## config.mk

```make
export PLATFORM = ihp-sg13g2
export DESIGN_NAME = alu_rr_arbiter
export DESIGN_NICKNAME = d
export VERILOG_FILES = /design/src/rtl/alu_rr_arbiter.sv
export SDC_FILE = /design/constraint.sdc
export NUM_CORES = 1
export LEC_CHECK = 0
export ABC_AREA = 1
export ABC_CLOCK_PERIOD_IN_PS = 2000
export BUFFER_PORTS_ARGS = -buffer_cell sg13g2_buf_2
export CAP_MARGIN = 20
export CORE_AREA = 25 25 88 91
export CTS_BUF_LIST = sg13g2_buf_4 sg13g2_buf_8 sg13g2_buf_16
export DETAILED_ROUTE_END_ITERATION = 10
export DIE_AREA = 0 0 113 116
export GPL_ROUTABILITY_DRIVEN = 0
export PLACE_DENSITY = 0.74
export SYNTH_ARGS = -nofsm -noshare
export SYNTH_HDL_FRONTEND = slang
export SYNTH_SLANG_ARGS = --single-unit
```

## constraint.sdc

```tcl
create_clock -name clk -period 2 [get_ports clk]
set_clock_uncertainty 0.05 [all_clocks]
set_input_delay 0.3 -clock clk [delete_from_list [all_inputs] [get_ports clk]]
set_output_delay 0.3 -clock clk [all_outputs]
set_load 0.02 [all_outputs]
```

## src/rtl/alu_rr_arbiter.sv

```systemverilog
// rtl/alu_rr_arbiter.sv - round-robin sharing of one combinational ALU between two requesters
module alu_rr_arbiter #(
  parameter int DATA_W  = 2,
  parameter int SEL_W   = 2,
  parameter int RES_W   = 4,
  parameter int ALU_LAT = 1
) (
  input  logic              clk,
  input  logic              rst_n,
  input  logic              req0,
  input  logic              req1,
  input  logic [DATA_W-1:0] a0,
  input  logic [DATA_W-1:0] a1,
  input  logic [DATA_W-1:0] b0,
  input  logic [DATA_W-1:0] b1,
  input  logic [SEL_W-1:0]  sel0,
  input  logic [SEL_W-1:0]  sel1,
  output logic              gnt0,
  output logic              gnt1,
  output logic              done0,
  output logic              done1,
  output logic [RES_W-1:0]  result_o,
  output logic              busy_o,
  output logic [DATA_W-1:0] alu_a_o,
  output logic [DATA_W-1:0] alu_b_o,
  output logic [SEL_W-1:0]  alu_sel_o,
  input  logic [RES_W-1:0]  alu_y_i
);

  typedef enum logic [1:0] {
    IDLE = 2'd0,
    EXEC = 2'd1,
    DONE = 2'd2
  } state_t;

  state_t     state_q, state_d;
  logic [3:0] cnt_q;
  logic       ptr_q;   // last-served requester; also owner of the op in flight
  logic       win1;
  logic       launch;
  logic       capture;

  // On contention the requester that was not served last wins.
  assign win1    = req1 & (~req0 | ~ptr_q);
  assign launch  = (state_q == IDLE) & (req0 | req1);
  assign capture = (state_q == EXEC) & (cnt_q == 4'd0);
  assign busy_o  = (state_q == EXEC) | (state_q == DONE);

  always_comb begin
    state_d = state_q;
    case (state_q)
      IDLE:    if (req0 | req1) state_d = EXEC;
      EXEC:    if (cnt_q == 4'd0) state_d = DONE;
      DONE:    state_d = IDLE;
      default: state_d = IDLE;
    endcase
  end

  always_ff @(posedge clk or negedge rst_n) begin
    if (!rst_n) begin
      state_q   <= IDLE;
      cnt_q     <= 4'd0;
      ptr_q     <= 1'b1;
      gnt0      <= 1'b0;
      gnt1      <= 1'b0;
      done0     <= 1'b0;
      done1     <= 1'b0;
      result_o  <= '0;
      alu_a_o   <= '0;
      alu_b_o   <= '0;
      alu_sel_o <= '0;
    end else begin
      state_q <= state_d;
      gnt0    <= launch & ~win1;
      gnt1    <= launch & win1;
      done0   <= capture & ~ptr_q;
      done1   <= capture & ptr_q;
      if (launch) begin
        ptr_q     <= win1;
        alu_a_o   <= win1 ? a1 : a0;
        alu_b_o   <= win1 ? b1 : b0;
        alu_sel_o <= win1 ? sel1 : sel0;
        cnt_q     <= 4'(ALU_LAT - 1);
      end else if ((state_q == EXEC) && (cnt_q != 4'd0)) begin
        cnt_q <= cnt_q - 4'd1;
      end
      if (capture) result_o <= alu_y_i;
    end
  end

endmodule

```

==> out/summary.txt, run 1 <==
status: complete, no violations
width of the die: 113 um
crit path cell chain: nor2_1 > o21ai_1 > buf_1 > nand3_1 > nand2_1
Hold Buf Count CTS: 0
Reg-to-Reg Start: state_q[0]
H-tree Lvls: 2
f_max: 1000 MHz
Syn. warnings: 1
first-pass GRT wire length: 5280 um
Post-Place Setup Slack: 0.810 ns
Root Buffer: buf_4
Max Cap Viol: 0
dominant cells by area after synthesis: dfrbpq_1 (57%), nand2_1 (12%), nand3_1 (7.6%)
drt first pass iters: 3
most frequent cell after synthesis: nand2_1
Slew Limit Fails: 0
DRT Metal2 WL: 1720 um
RSZ-0062 raised after global routing: false
final count of hold timing violations: 0
slew margin rel.: 0.890
clock group share of total power: 0.128
DP HPWL: 2880 um
Area Growth Syn to Fin: 21.9%
Comb pwr share: 0.300
antenna cells: 0
Mean Syn Cell Area: 15.4 um^2
Die Area: 13100 um^2
fin crit period: 0.999 ns
fin util: 0.548
crit path buf inv count: 1
slowest stage delay, CP: 0.21 ns
Iteration-0 DRC Markers: 45
Routed Metal3 length: 1740 um
Worst EP required: 2.03 ns
core area: 4010 um^2
# resized after CTS: 0
clock sink total: 21
initial antenna violation count: 0
Stages on worst setup path: 5
Worst R2R Path Depth: 5
number of global-route vias before repair: 855
Seq/Total Area, Yosys: 0.571
clock-pin slew on the worst setup and hold paths: 0.04 ns
# nets final: 182
period utilisation layout: 0.499
top layer reached by signal wires: Metal4
CP max stage cell: dfrbpq_1
Final ANT Viol Nets: 0
Vias: 844
critical path startpoint: state_q[0]
cell taking the most area after synthesis: dfrbpq_1
synth cell count leaders: nand2_1 (31), inv_1 (22), dfrbpq_1 (21), nand3_1 (15), nor2_1 (8)
internal power: 0.00105 W
startpoint types: flip-flop
IO Port Bufs: 34
height of the die: 116 um
GRT Util Overall: 0.0380
fin worst setup slack: 1.00 ns
Critical Path Sink Type: flip-flop
CP max FO: 8
peak supply drop: 3.76 mV
TAP cells: 0
flops & latches, synth: 21
share of cells above drive strength 1: 0.258
Post-Route WL: 3490 um
distinct cell type count after synthesis: 16
Seq pwr share: 0.572
Synth Flop Type: dfrbpq_1
syn nets: 137
IO Pins: 35
Clock Path Buffers: 2
sw power: 0.000406 W
Leakage Power: 123 nW
largest net degree at the start of global routing: 9
DRC viols: 0
top cell type's share of synthesized area: 0.571
Vias per Instance: 5.18
Sw Share: 0.279
wire per inst: 21.4 um
Hold Crit Class: input port to flip-flop
later-pin clock latency in the skew report: 0.19 ns
Setup Crit Path Kind: flip-flop to flip-flop
Site Rows: 17
Mapped Area: 1800 um^2
R2R setup slack: 1.00 ns
crit path to: cnt_q[2]
max-fanout violation count: 0
endpoints failing setup: 0
cell family with most CP delay: simple AND/OR/NAND/NOR gates
Total Neg Setup Slack: 0 ns
CTS Buf Count: 5
gr ovfl total: 0
Metal4 routed WL: 24 um
post-CTS setup buffer count: 0
Mapped Cells: 117
Worst-Margin Slew: 0.275 ns
pwr dens: 663 nW/um^2
initial core utilization: 0.449
WP data arrival: 1.03 ns
TritonCTS clock tree: built
FF-to-FF End: cnt_q[2]
## routing by layer
metal   up-vias  track usage
Metal1      465            -
Metal3        7       0.0680
Metal5        -            0
Metal4        0            0
Metal2      372       0.0854
## cell type report
cell class / instances / area [um^2]
fill: 237 / 1810
sequential: 21 / 1030
multi-input combinational: 72 / 606
timing repair buffer: 40 / 352
inverter: 22 / 120
clock buffer: 5 / 72.6
clock inverter: 3 / 16.3
## flip-flops by register name, summed over array words and instances, names as in the netlist
signal / flops
gnt1: 1
alu_a_o: 2
alu_b_o: 2
state_q: 2
done1: 1
alu_sel_o: 2
done0: 1
gnt0: 1
result_o: 4
ptr_q: 1
cnt_q: 4
## through the flow
stage                     hold slack [ns]  instance area, um^2  instances  total power (W)
after floorplan                     0.194                 1800        117          0.00111
after global routing                0.217                 2200        163          0.00155
after CTS                           0.222                 2200        163          0.00148
after global placement              0.216                 2110        155          0.00128
final                               0.228                 2200        163          0.00146
after detailed placement            0.224                 2110        155          0.00129
## worst min-delay path by stage
stage	startpoint	endpoint	slack (ns)	cells past startpoint
floorplan	ptr_q	done1	0.19	1
global placement	ptr_q	done1	0.22	1
detailed placement	ptr_q	done1	0.22	1
CTS	alu_y_i[1]	result_o[1]	0.22	3
global route	alu_y_i[3]	result_o[3]	0.22	3
finish	alu_y_i[3]	result_o[3]	0.23	3
## worst min-delay path: cells and delay by family
kind,cells,cell delay (ns)
buf+inv,1,0.06
compound gates,1,0.04
simple gates,1,0.04
## logic make-up (layout without fill, tap and decap cells)
family / count (synthesis) / in the layout / synth area share
AND/OR/NAND/NOR: 63 / 63 / 0.285
buffers and inverters: 24 / 70 / 0.0926
AO/OA/AOI/OAI: 7 / 7 / 0.0352
flip-flops: 21 / 21 / 0.571
XOR/XNOR: 2 / 2 / 0.0161
## power by group through the flow
stage / sequential, W / clock [W] / combinational, W
after floorplan: 0.000905 / 0 / 0.000207
after global placement: 0.000839 / 0 / 0.000438
after detailed placement: 0.000841 / 0 / 0.000446
after CTS: 0.000835 / 0.000193 / 0.000448
after global routing: 0.000847 / 0.000212 / 0.000490
final: 0.000833 / 0.000186 / 0.000437
## placed cells by master (no fill, tap or decap), types with 5 or more instances in the layout
master / count
nand2_1: 31
inv_1: 25
buf_4: 5
o21ai_1: 6
buf_1: 6
buf_2: 34
nor2_1: 8
dfrbpq_1: 21
nand3_1: 15
No activity file was read; power rests on OpenSTA's default activity.
==> run 2: changes to the inputs <==
Settings changed: ABC_CLOCK_PERIOD_IN_PS 2000 to 1000.
Clock period 2 ns to 1 ns, I/O delays scaled along.
==> out/summary.txt, run 2 (synthesized netlist as in run 1, its figures left out) <==
Total Neg Setup Slack: 0 ns (unchanged)
endpoints failing setup: 0 (unchanged)
DP HPWL: 2980 um (was 2880 um)
status: complete, no violations (unchanged)
Largest regs: cnt_q (4), result_o (4) (unchanged)
initial core utilization: 0.449 (unchanged)
drt first pass iters: 4 (was 3)
Routed Metal3 length: 1800 um (was 1740 um)
first-pass GRT wire length: 5810 um (was 5280 um)
Layout Cells excl Fill: 164 (was 163)
later-pin clock latency in the skew report: 0.19 ns (about the same)
wire per inst: 22.2 um (was 21.4 um)
slew margin rel.: 0.945 (was 0.890)
Leakage Power: 119 nW (was 123 nW)
WP data arrival: 0.92 ns (was 1.03 ns)
Root Buffer: buf_4 (unchanged)
Worst EP required: 1.01 ns (was 2.03 ns)
antenna cells: 0 (unchanged)
peak supply drop: 10.2 mV (was 3.76 mV)
Hold Crit Class: input port to flip-flop (unchanged)
period utilisation layout: 0.911 (was 0.499)
number of global-route vias before repair: 924 (was 855)
f_max: 1100 MHz (was 1000 MHz)
DRC viols: 0 (unchanged)
design area: 2230 um^2 (was 2200 um^2)
commonest non-fill, non-tap cell in the layout: buf_2 (unchanged)
fin crit period: 0.911 ns (was 0.999 ns)
startpoint types: flip-flop (unchanged)
Vias per Instance: 5.26 (was 5.18)
IO Pins: 35 (unchanged)
RSZ-0062 raised after global routing: false (unchanged)
H-tree Lvls: 2 (unchanged)
initial antenna violation count: 0 (unchanged)
Worst-Margin Slew: 0.138 ns (was 0.275 ns)
width of the die: 113 um (unchanged)
Critical Path Sink Type: flip-flop (unchanged)
share of cells above drive strength 1: 0.287 (was 0.258)
CP max FO: 8 (unchanged)
DRT Metal2 WL: 1810 um (was 1720 um)
clock sink total: 21 (unchanged)
clock-pin slew on the worst setup and hold paths: 0.04 ns (about the same)
placed cell count: 155 (unchanged)
Slew Limit Fails: 0 (unchanged)
GRT Util Overall: 0.0415 (was 0.0380)
CTS Buf Count: 5 (unchanged)
max-fanout violation count: 0 (unchanged)
Final ANT Viol Nets: 0 (unchanged)
Site Rows: 17 (unchanged)
pwr dens: 1330 nW/um^2 (was 663 nW/um^2)
core area: 4010 um^2 (unchanged)
Post-Route WL: 3640 um (was 3490 um)
# nets final: 183 (was 182)
Iteration-0 DRC Markers: 32 (was 45)
Max Cap Viol: 0 (unchanged)
Die Area: 13100 um^2 (unchanged)
TAP cells: 0 (unchanged)
Clock Path Buffers: 2 (unchanged)
most frequent cells in the layout: buf_2 (36), nand2_1 (30), inv_1 (25) (was buf_2 (34), nand2_1 (31), inv_1 (25))
final count of hold timing violations: 0 (unchanged)
largest net degree at the start of global routing: 9 (unchanged)
Setup Crit Path Kind: flip-flop to flip-flop (unchanged)
gr ovfl total: 0 (unchanged)
height of the die: 116 um (unchanged)
Area after DPL: 2130 um^2 (was 2110 um^2)
Vias: 862 (was 844)
IO Port Bufs: 34 (unchanged)
Metal4 routed WL: 25 um (was 24 um)
TritonCTS clock tree: built (unchanged)
Area Growth Syn to Fin: 23.8% (was 21.9%)
==> run 2: changes by cell type in the layout (fill, tap and decap cells not counted), sizes merged <==
cell / delta
buf: +1
==> run 2: layout make-up <==
class	instances	area, um^2
multi-input combinational	72	613
sequential	21	1030
inverter	22	120
fill	245	1780
clock buffer	5	72.6
timing repair buffer	41	379
clock inverter	3	16.3
==> run 2: repair_timing <==
| action | in CTS | in global routing |
|---|---|---|
| setup buffers | 0 | 1 |
| setup endpoints to repair | 0 | 10 |
| hold buffers | 0 | 0 |
| resized for setup | 0 | 2 |
| hold endpoints to repair | 0 | 0 |
==> run 2: worst paths after layout <==
kind	startpoint	end	slack, ns	cells past startpoint
worst min register to register	ptr_q	done1	0.23	1
max in group asynchronous	rst_n	alu_sel_o[1]	0.55	2
worst min-delay path	alu_y_i[0]	result_o[0]	0.08	3
worst max register to register	cnt_q[0]	result_o[3]	0.09	6
worst max-delay path	cnt_q[0]	result_o[3]	0.09	6
min in group asynchronous	rst_n	cnt_q[2]	0.16	1
==> run 2: critical path, cell delays in order (launching register included) <==
cell	delay [ns]
dfrbpq_1	0.21
nor2_2	0.10
nand2_1	0.12
nor2_2	0.10
buf_8	0.10
nand2_1	0.05
o21ai_1	0.05
==> run 2: report_power, final <==
group          internal (W)  switching [W]
sequential          0.00157      0.0000998
combinational      0.000385       0.000546
clock              0.000193       0.000185
total               0.00215       0.000831
==> run 2: per-stage QoR <==
step | hold slack (ns) | power, W | util | worst slack (ns)
after floorplan | 0.194 | 0.00223 | - | 0.161
after global placement | 0.208 | 0.00258 | 0.530 | 0.128
after detailed placement | 0.220 | 0.00262 | 0.530 | 0.0772
after CTS | 0.0819 | 0.00300 | 0.552 | 0.0510
after global routing | 0.0796 | 0.00318 | 0.556 | 0.000801
final | 0.0829 | 0.00298 | 0.556 | 0.0893
==> run 2: per-layer routing <==
metal / track usage / vias to the layer above / part of all wire
Metal1: - / 468 / -
Metal5: 0 / - / 0
Metal3: 0.0719 / 6 / 0.49
Metal2: 0.0960 / 388 / 0.50
Metal4: 0 / 0 / 0.0069
==> run 3: changes to the inputs <==
Settings changed: CORE_AREA 25 25 88 91 to unset, CORE_MARGIN set to 25, CORE_UTILIZATION set to 40, DIE_AREA 0 0 113 116 to unset, PLACE_DENSITY 0.74 to 0.66.
==> out/summary.txt, run 3 (synthesized netlist as in run 1, its figures left out) <==
Hold WS: 0.0819 ns (was 0.0829 ns)
Final ANT Viol Nets: 0 (unchanged)
Seq pwr share: 0.561 (was 0.560)
period utilisation layout: 0.863 (was 0.911)
fin worst setup slack: 0.137 ns (was 0.0893 ns)
DRT Metal2 WL: 1700 um (was 1810 um)
number of global-route vias before repair: 865 (was 924)
WP data arrival: 0.88 ns (was 0.92 ns)
wire per inst: 21.5 um (was 22.2 um)
Clock Path Buffers: 2 (unchanged)
startpoint types: flip-flop (unchanged)
first-pass GRT wire length: 5590 um (was 5810 um)
status: complete, no violations (unchanged)
gr ovfl total: 0 (unchanged)
crit path buf inv count: 0 (was 1)
Layout Cells excl Fill: 164 (unchanged)
Leakage Power: 136 nW (was 119 nW)
crit path cell chain: nor2_1 > nor2b_2 > nand3_1 > nand2_1 (was nor2_2 > nand2_1 > nor2_2 > buf_8 > nand2_1 > o21ai_1)
endpoints failing setup: 0 (unchanged)
clock group share of total power: 0.126 (was 0.127)
Root Buffer: buf_4 (unchanged)
slowest stage delay, CP: 0.20 ns (was 0.21 ns)
CTS Buf Count: 5 (unchanged)
Routed Metal3 length: 1780 um (was 1800 um)
IO Pins: 35 (unchanged)
largest net degree at the start of global routing: 9 (unchanged)
fin crit period: 0.863 ns (was 0.911 ns)
TritonCTS clock tree: built (unchanged)
most frequent cells in the layout: buf_2 (35), nand2_1 (29), inv_1 (25) (was buf_2 (36), nand2_1 (30), inv_1 (25))
Worst-Margin Slew: 0.209 ns (was 0.138 ns)
Hold Buf Count CTS: 0 (unchanged)
antenna cells: 0 (unchanged)
Fillers: 262 (was 245)
core area: 4260 um^2 (was 4010 um^2)
initial antenna violation count: 0 (unchanged)
slew margin rel.: 0.917 (was 0.945)
height of the die: 117 um (was 116 um)
clock sink total: 21 (unchanged)
CP max stage cell: dfrbpq_1 (unchanged)
initial core utilization: 0.423 (was 0.449)
clock-pin slew on the worst setup and hold paths: 0.04 ns (about the same)
sw power: 0.000809 W (was 0.000831 W)
width of the die: 117 um (was 113 um)
Post-Route WL: 3530 um (was 3640 um)
Largest regs: cnt_q (4), result_o (4) (unchanged)
share of cells above drive strength 1: 0.287 (unchanged)
f_max: 1160 MHz (was 1100 MHz)
placed cell count: 155 (unchanged)
GRT Util Overall: 0.0379 (was 0.0415)
Metal4 routed WL: 49 um (was 25 um)
max-fanout violation count: 0 (unchanged)
peak supply drop: 14.3 mV (was 10.2 mV)
DP HPWL: 2900 um (was 2980 um)
Total Neg Setup Slack: 0 ns (unchanged)
Hold Crit Class: input port to flip-flop (unchanged)
Die Area: 13700 um^2 (was 13100 um^2)
Vias per Instance: 5.12 (was 5.26)
Setup Crit Path Kind: flip-flop to flip-flop (unchanged)
final count of hold timing violations: 0 (unchanged)
# nets final: 183 (unchanged)
pwr dens: 1320 nW/um^2 (was 1330 nW/um^2)
RSZ-0062 raised after global routing: false (unchanged)
IO Port Bufs: 34 (unchanged)
commonest non-fill, non-tap cell in the layout: buf_2 (unchanged)
Site Rows: 17 (unchanged)
H-tree Lvls: 2 (unchanged)
Max Cap Viol: 0 (unchanged)
DRC viols: 0 (unchanged)
Worst EP required: 1.02 ns (was 1.01 ns)
drt first pass iters: 4 (unchanged)
Post-Place Setup Slack: 0.0634 ns (was 0.0772 ns)
cell family with most CP delay: simple AND/OR/NAND/NOR gates (unchanged)
Critical Path Sink Type: flip-flop (unchanged)
Slew Limit Fails: 0 (unchanged)
Iteration-0 DRC Markers: 51 (was 32)
internal power: 0.00215 W (about the same)
later-pin clock latency in the skew report: 0.18 ns (was 0.19 ns)
CP max FO: 6 (was 8)
Vias: 840 (was 862)
Comb pwr share: 0.313 (about the same)
TAP cells: 0 (unchanged)
Sw Share: 0.274 (was 0.279)
Area Growth Syn to Fin: 23.9% (was 23.8%)
## run 3: changes by cell type in the layout (fill, tap and decap cells not counted)
cell     previous run  this run
nand2_1            30        29
buf_2              36        35
nand2_2             2         3
buf_1               4         5
## run 3: worst paths after layout
path                            cells past startpoint  startpoint  slack [ns]      endpoint
worst max register to register                      4  state_q[0]        0.14    alu_a_o[1]
max in group asynchronous                           2       rst_n        0.48    alu_a_o[1]
min in group asynchronous                           1       rst_n        0.14  alu_sel_o[1]
worst min register to register                      1       ptr_q        0.22         done1
worst min-delay path                                3  alu_y_i[3]        0.08   result_o[3]
worst max-delay path                                4  state_q[0]        0.14    alu_a_o[1]
## run 3: metal layers
metal	share of wire	global-route usage	vias to the layer above
Metal5	0.0020	0	-
Metal4	0.014	0	2
Metal3	0.50	0.0655	13
Metal2	0.48	0.0887	360
Metal1	-	-	465
## run 3: area by class of cell
type,count,area (um^2),share of cell area
clock buffers,5,72.6,0.0325
clock inverters,3,16.3,0.00732
inverters,22,120,0.0537
multi-input cells,72,617,0.276
flip-flops and latches,21,1030,0.461
repair buffers,41,377,0.169
## run 3: through the flow
step	power, W	utilization	instance area [um^2]
after floorplan	0.00223	-	1800
after global placement	0.00259	0.499	2120
after detailed placement	0.00261	0.499	2120
after CTS	0.00299	0.520	2210
after global routing	0.00315	0.524	2230
final	0.00296	0.524	2230
## run 3: tightest hold or removal path, cell delays in order
cell	delay [ns]
buf_2	0.06
nand2_1	0.04
o21ai_1	0.04
## run 3: power groups by stage
stage	Clock, W	Combinational [W]	Sequential, W
6_report	0.000372	0.000926	0.00166
4_1_cts	0.000388	0.000936	0.00166
2_1_floorplan	0	0.000414	0.00181
3_3_place_gp	0	0.000920	0.00167
5_1_grt	0.000421	0.00105	0.00169
3_5_place_dp	0	0.000929	0.00168
## run 3: timing repair
| action | in CTS | in global routing |
|---|---|---|
| setup buffers | 0 | 1 |
| gates resized for setup | 0 | 3 |
| setup endpoints to repair | 0 | 8 |
